### src/rtl/instr_fetch_seq.sv
// Instruction supply for the CPU core: holds the PC and a loadable program memory,
// strobes each word to the core, waits out the execute window, then resolves beq/j.
module instr_fetch_seq #(
   parameter int          ADDR_W      = 6,
   parameter int          EXEC_CYCLES = 4,
   parameter logic [31:0] HALT_WORD   = 32'hFFFF_FFFF
) (
   input  logic              clock,
   input  logic              reset,
   input  logic              start,
   input  logic              load_en,
   input  logic [ADDR_W-1:0] load_addr,
   input  logic [31:0]       load_data,
   input  logic              zero_in,
   output logic [31:0]       instrword,
   output logic              newinstr,
   output logic [ADDR_W-1:0] pc,
   output logic              busy,
   output logic              halted,
   output logic [15:0]       retired
);

   localparam int               DEPTH    = 1 << ADDR_W;
   localparam int               CNT_W    = $clog2(EXEC_CYCLES);
   localparam logic [CNT_W-1:0] CNT_LAST = CNT_W'(EXEC_CYCLES - 1);
   localparam logic [5:0]       OP_BEQ   = 6'd4;
   localparam logic [5:0]       OP_J     = 6'd2;

   typedef enum logic [2:0] {
      ST_IDLE,
      ST_ISSUE,
      ST_EXEC,
      ST_RESOLVE,
      ST_HALT
   } state_t;

   state_t            state;
   state_t            state_nxt;
   logic [31:0]       mem [DEPTH];
   logic [CNT_W-1:0]  exec_cnt;
   logic [CNT_W-1:0]  exec_cnt_nxt;
   logic [ADDR_W-1:0] pc_nxt;
   logic [ADDR_W-1:0] fetch_addr;
   logic [ADDR_W-1:0] seq_target;
   logic [ADDR_W-1:0] branch_target;
   logic [ADDR_W-1:0] jump_target;
   logic [31:0]       instr_nxt;
   logic [31:0]       fetch_word;
   logic [15:0]       retired_nxt;
   logic [5:0]        opcode;
   logic              accept_cmd;
   logic              mem_we;
   logic              do_fetch;

   // Branch offset is sign-extended to 32 bits and then wrapped to the PC width.
   assign opcode        = instrword[31:26];
   assign seq_target    = pc + ADDR_W'(1);
   assign branch_target = seq_target + ADDR_W'({{16{instrword[15]}}, instrword[15:0]});
   assign jump_target   = instrword[ADDR_W-1:0];
   assign fetch_word    = mem[fetch_addr];

   assign accept_cmd = (state == ST_IDLE) || (state == ST_HALT);
   assign mem_we     = reset && accept_cmd && load_en;

   assign newinstr = (state == ST_ISSUE);
   assign busy     = (state == ST_ISSUE) || (state == ST_EXEC) || (state == ST_RESOLVE);
   assign halted   = (state == ST_HALT);

   // Program memory survives reset so a restart reruns the loaded program.
   always_ff @(posedge clock) begin
      if (mem_we) begin
         mem[load_addr] <= load_data;
      end
   end

   always_ff @(posedge clock) begin
      if (!reset) begin
         state     <= ST_IDLE;
         pc        <= '0;
         instrword <= '0;
         retired   <= '0;
         exec_cnt  <= '0;
      end else begin
         state     <= state_nxt;
         pc        <= pc_nxt;
         instrword <= instr_nxt;
         retired   <= retired_nxt;
         exec_cnt  <= exec_cnt_nxt;
      end
   end

   always_comb begin
      state_nxt    = state;
      pc_nxt       = pc;
      instr_nxt    = instrword;
      retired_nxt  = retired;
      exec_cnt_nxt = exec_cnt;
      fetch_addr   = '0;
      do_fetch     = 1'b0;

      case (state)
         ST_IDLE, ST_HALT: begin
            if (!load_en && start) begin
               do_fetch    = 1'b1;
               fetch_addr  = '0;
               retired_nxt = '0;
            end
         end
         ST_ISSUE: begin
            state_nxt    = ST_EXEC;
            exec_cnt_nxt = '0;
         end
         ST_EXEC: begin
            if (exec_cnt == CNT_LAST) begin
               state_nxt = ST_RESOLVE;
            end else begin
               exec_cnt_nxt = exec_cnt + CNT_W'(1);
            end
         end
         ST_RESOLVE: begin
            do_fetch = 1'b1;
            if (opcode == OP_BEQ && zero_in) begin
               fetch_addr = branch_target;
            end else if (opcode == OP_J) begin
               fetch_addr = jump_target;
            end else begin
               fetch_addr = seq_target;
            end
         end
         default: begin
            state_nxt = ST_IDLE;
         end
      endcase

      // A halt word is latched for visibility but never strobed or counted.
      if (do_fetch) begin
         pc_nxt    = fetch_addr;
         instr_nxt = fetch_word;
         if (fetch_word == HALT_WORD) begin
            state_nxt = ST_HALT;
         end else begin
            state_nxt   = ST_ISSUE;
            retired_nxt = retired_nxt + 16'd1;
         end
      end
   end

endmodule

### config.mk
export PLATFORM = ihp-sg13g2
export DESIGN_NAME = instr_fetch_seq
export DESIGN_NICKNAME = d
export VERILOG_FILES = /design/src/rtl/instr_fetch_seq.sv
export SDC_FILE = /design/constraint.sdc
export NUM_CORES = 2
export LEC_CHECK = 0
export ABC_AREA = 1
export BUFFER_PORTS_ARGS = -buffer_cell sg13g2_buf_1
export CORE_ASPECT_RATIO = 0.5
export CORE_MARGIN = 25
export CORE_UTILIZATION = 33
export CTS_CLUSTER_DIAMETER = 50
export CTS_CLUSTER_SIZE = 7
export DETAILED_ROUTE_END_ITERATION = 8
export GPL_TIMING_DRIVEN = 0
export SETUP_SLACK_MARGIN = 0.3
export SYNTH_ARGS = -nofsm -noshare
export SYNTH_HDL_FRONTEND = slang
export SYNTH_SLANG_ARGS = --single-unit
export TNS_END_PERCENT = 50
### constraint.sdc
create_clock -name clock -period 4.2 [get_ports clock]
set_clock_uncertainty 0.05 [all_clocks]
set_input_delay 0.42 -clock clock [delete_from_list [all_inputs] [get_ports clock]]
set_output_delay 0.42 -clock clock [all_outputs]
set_load 0.05 [all_outputs]
# Word level (Yosys, flattened, before mapping)
# Memories as Yosys holds them, arrays and structs flattened.
# Index checks and enable logic that the tools add are counted.
# word_totals
latchBits	0
memories	1
elab_cells	52
in_bits	43
regBits	59
out_inout_bits	57
rom_bits	0
mem_bits_rw	2048
# classes
bitwise_logic	0
n_shift	0
order_cmp	0
div	0
mux	17
mul	0
reduce_logical	14
n_eq_ne	11
add_sub_neg	4
# mem_list
name	depth	width	read_ports	rd_clocked_by_memory_dff	wr	line_no	source
mem	64	32	1	0	1	39	logic [31:0] mem [DEPTH];
# op_table
operator	n
2-to-1 mux 16 bit	4
== test 32 bit (second input constant)	1
2-to-1 mux 6 bit	3
adder 16 x 1 -> 16 bit (second input constant)	1
2-to-1 mux 3 bit	3
one-hot mux 3 bit (3 select lines)	1
adder 6 x 1 -> 6 bit (second input constant)	1
adder 6 bit	1
== test 3 x 2 -> 1 bit (second input constant)	2
== test 6 x 2 -> 1 bit (second input constant)	1
== test 6 x 3 -> 1 bit (second input constant)	1
logical AND 1 bit	4
one-hot mux 2 bit (2 select lines)	1
AND reduction 2 bit	2
== test 3 x 1 -> 1 bit (second input constant)	1
== test 3 bit (second input constant)	1
zero test 3 bit	1
logical OR 1 bit	3
2-to-1 mux 1 bit	3
!= test 3 x 2 -> 1 bit (second input constant)	1
OR reduction 3 bit	1
adder 2 x 1 -> 2 bit (second input constant)	1
== test 2 bit (second input constant)	1
2-to-1 mux 2 bit	1
6 further kinds	6

# Longest topological paths before layout
# An unclocked memory read counts as a cell.
# logic_depth
depth_word	8
mapped_depth	37
mapped_depth_nobuf	31

# Least setup slack after synthesis
# OpenSTA, ideal clock, no wires.
# synth_path
path_type	reg-to-reg
from	register pc[0]
to	register retired[14]
stages_incl_launch_ff	34
period_less_slack_ps	2819
path_slack_ps	1381
path_buffers	8
arrival_time_ps	2651
required_time_ps	4032
cell_sequence	dfrbpq_1 buf_16 xnor2_1 nand2_2 a21oi_2 nor2_2 nor2b_2 nand2_2 nand2_2 buf_8 nand2_2 buf_8 buf_16 buf_16 buf_16 buf_8 o21ai_1 nand3_1 nand3_1 nand3_1 nand3_1 nand2_1 nand2_2 nor2_2 nand2_2 nor2_2 nand2_2 nand3_1 buf_4 nor3_2 nand4_1 nand2_2 nand2_2 nor2b_2
# synth_via
elab_chain_len	8
elab_cells_between_ends	9
classes_between	2 x add/sub; 1 x eq/ne; 5 x mux; 1 x memory
# synth_rtl
element	line_no	source
start: declaration	17	output logic [ADDR_W-1:0] pc,
start signal: assignment	85	pc <= pc_nxt;
adder 6 x 1 -> 6 bit *	57	assign seq_target = pc + ADDR_W'(1);
adder 6 bit or 2-to-1 mux 6 bit (tied branches)	58, 124	
2-to-1 mux 6 bit *	122	if (opcode == OP_BEQ && zero_in) begin
2-to-1 mux 6 bit *	-	
memory read (64 x 32 bit) *	-	
== test 32 bit *	139	if (fetch_word == HALT_WORD) begin
2-to-1 mux 16 bit *	139	
2-to-1 mux 16 bit *	136	if (do_fetch) begin
end signal: assignment	87	retired <= retired_nxt;
end: declaration	20	output logic [15:0] retired
# Mark *: on every way between the ends. The rest lies on a longest branch, timed or not.
# A chain may end at the register's enable or synchronous reset.

# Worst setup path after layout
# layout_path
from	register instrword[28]
to	register retired[6]
# layout_via
elab_chain_len	8
elab_cells_between_ends	10
classes_between	3 x eq/ne; 5 x mux; 1 x reduce/logical; 1 x memory
# layout_rtl
element	line_no	source
start: declaration	15	output logic [31:0] instrword,
start signal: assignment	86	instrword <= instr_nxt;
== test 6 x 2 -> 1 bit or == test 6 x 3 -> 1 bit (tied branches)	124, 122	
2-to-1 mux 6 bit or logical AND 1 bit (tied branches)	124, 122	
2-to-1 mux 6 bit *	122	
2-to-1 mux 6 bit *	-	
memory read (64 x 32 bit) *	-	
== test 32 bit *	139	
2-to-1 mux 16 bit *	139	
2-to-1 mux 16 bit *	136	
# Marked as above.

==> flow_summary.yaml <==
status:
  status: "complete, but fails checks"
  violations: "max-fanout violations, negative setup slack"
yosys:
  synth.distinct_cells: 34
  synth_comb_area_leader: "simple AND/OR/NAND/NOR gates"
  muxShareOfSynthArea_pct: 0.0570
  syn_inst: 12000
  synth_area_sq_um: 191000
  synthSimpleGateAreaFrac_pct: 25.4
  synth_seq_cells: 2107
  synth.top_cell.area_share_pct: 54.1
  syn_area_per_cell_sq_um: 15.9
  ys_seq_area_share_pct: 54.1
  synth_top_area_cell: "dfrbpq_1"
  synth-compound-area-share_pct: 12.4
  yosys.area_share.xor_xnor_pct: 0.0760
  yosys_warnings: 1
  synth.top_cells.by_area: "dfrbpq_1 (54%), o21ai_1 (11%), nand2_1 (9.8%)"
floorplanning:
  coreArea_sq_um: 573000
  rows: 141
  dieArea_sq_um: 662000
  die_x_um: 1130
  io_pins: 100
  initial_core_util_pct: 33.3
  tap_cells: 0
  fp.dieH_um: 588
worst_setup_path:
  crit_path_start_kind: "register"
  worstPathMaxFanout: 8
  critical_path.max_stage_delay_ns: 0.31
  arrival_ns: 4.80
  worstPathRequired_ns: 4.49
  criticalPathCategory: "register to register"
  cp_slowest_cell: "nand3_1"
  worst_setup_path_end_kind: "register"
finish:
  area_growth_pct: 28.7
  final_common_cell: "nand2_1"
  n_fill_cell: 34300
  drive_gt1_share_pct: 9.73
  nets: 16000
  fin_cells: 16200
  finish.utilization_pct: 42.9
  final_area_sq_um: 246000
  final_cell_mix: "nand2_1 (2,533), o21ai_1 (2,288), tiehi (2,107)"
global_routing:
  antenna_found_initial: 43
  groute.usage.overall_pct: 19.1
  grt_max_degree: 9
  first_global_vias: 102000
  gr-usage-metal4_pct: 7.83
  busiest_layer: "Metal2"
  grtUsagemetal3_pct: 30.7
  grt_remaining_overflow: 0
  metal2_usage_pct: 33.5
  grt_pass1_wl_um: 1270000
timing:
  fmax_ghz: 0.222
  drv_fanout: 18
  finalHoldViolations: 0
  maxSlewHeadroom_pct: 54.6
  slew_violations: 0
  setup_viol_count_final: 20
  max_slew.worst_pin.slew_ns: 1.14
  period_minus_slack_ns: 4.51
  rsz0062_at_grt: "true"
  fin_ws_ns: -0.314
  tns_ns: -4.31
  period_share_pct: 107
  hold_slack_ns: 0.200
route:
  drt_iter0_drc: 20800
  drc: 0
  drt-vias-per-instance: 7.39
  num_vias: 120000
  metal4_length_um: 192000
  ant_nets: 0
  wl_um: 1030000
  drt-metal2-wl_um: 315000
  drtPass1Iterations: 6
  wl_per_cell_um: 63.8
  dr_wl_metal3_um: 428000
clocking:
  cts_root_buf: "buf_16"
  clock_latency_ns: 0.47
  cts_tree: "done"
  htree_levels: 6
  clock_sinks: 2107
  clkTransAtPathRegs_ns: 0.03
  numCtsBuffers: 413
  clk_path_buf_depth: 4
power:
  clkPwrFrac_pct: 42.5
  p_sw_mw: 10.5
  combPwrFrac_pct: 5.3
  power.total_mw: 57.4
  switching_share_pct: 18.3
  ir_worst_vdd_v: 0.0108
  p_per_area_nw_per_um2: 234
  p_leak_nw: 22100
  p_seq_share_pct: 52.1
  p_int_mw: 46.9
job:
  max-cap-violations: 0
place:
  gp_congestion: 0.697
  place_ws_ns: -3.04
  postPlaceCellArea_sq_um: 215000
  place_hpwl_um: 821000
  port_buffers: 93
  dp_cells: 15400
min_path:
  hold_class: "input port to register"
## synth_stat cells
cell      number
nand2_1     2569
o21ai_1     2288
dfrbpq_1    2107
nand3_1     1562
nand2b_1    1355
buf_1        726
a21oi_1      302
inv_1        241
buf_8        223
nor2_1       181
buf_4        113
buf_2        112
nor2b_1       62
nand2_2       36
nand3b_1      35
nor3_1        22
nor2_2        17
buf_16        15
a22oi_1       13
and2_1        12
a21oi_2        7
xnor2_1        7
mux2_1         6
nand4_1        4
nor4_1         3
xor2_1         3
inv_2          2
nor2b_2        2
nor3_2         2
a21o_1         1
a221oi_1       1
inv_4          1
nor4_2         1
tiehi          1
## power by group through the flow
| stage | clock network [mW] | logic (mW) | registers (mW) |
|---|---|---|---|
| floorplan | 0 | 1.78 | 29.9 |
| global placement | 0 | 2.56 | 30.0 |
| detailed placement | 0 | 2.75 | 30.1 |
| CTS | 23.9 | 2.81 | 29.9 |
| global route | 24.7 | 3.18 | 30.0 |
| finish | 24.4 | 3.05 | 29.9 |
## routing by layer
| metal | vias to the layer above | share of wire (%) |
|---|---|---|
| Metal1 | 47500 | - |
| Metal2 | 54900 | 30 |
| Metal3 | 13500 | 41 |
| Metal4 | 3722 | 19 |
| Metal5 | - | 9.4 |
## kinds of logic after synthesis
| logic type | count (synthesis) |
|---|---|
| AO/OA/AOI/OAI | 2612 |
| XOR/XNOR | 10 |
| buffers and inverters | 1433 |
| flip-flops | 2107 |
| multiplexers | 6 |
| other | 1 |
| AND/OR/NAND/NOR | 5863 |
## cell type report
type / instances / area, sq um / share of cell area (%)
multi-input cells: 8491 / 72800 / 29.6
tie cells: 2107 / 15300 / 6.22
flip-flops and latches: 2107 / 103000 / 42.0
inverters: 244 / 1360 / 0.555
clock inverters: 99 / 662 / 0.270
diodes: 55 / 299 / 0.122
clock buffers: 489 / 21600 / 8.79
plain buffers: 1189 / 15500 / 6.31
repair buffers: 1405 / 15000 / 6.09
## worst max-delay path: cells and delay by family (launching register included)
family                 cells  cell delay, ns
AO/OA/AOI/OAI              2            0.13
AND/OR/NAND/NOR           18            2.17
buffers and inverters     13            1.78
flip-flops                 1            0.21
## worst paths after layout
path,startpoint,end,slack (ns),cells after the start
worst min register to register,mem[23][9],mem[23][9],0.23,2
worst min-delay path,load_data[25],mem[63][25],0.20,4
worst max register to register,instrword[28],retired[6],-0.31,33
worst max-delay path,instrword[28],retired[6],-0.31,33
## flip-flops by register name, indices dropped and copies added (netlist names)
name       cells
instrword     32
state          3
retired       16
mem         2048
exec_cnt       2
pc             6
## timing repair
action,in CTS,in global routing
hold endpoints to repair,1,0
setup endpoints to repair,50,22
gates resized for setup,874,213
hold buffers,1,0
pin swaps,153,126
setup buffers,117,70
No activity file was read; power rests on OpenSTA's default activity.
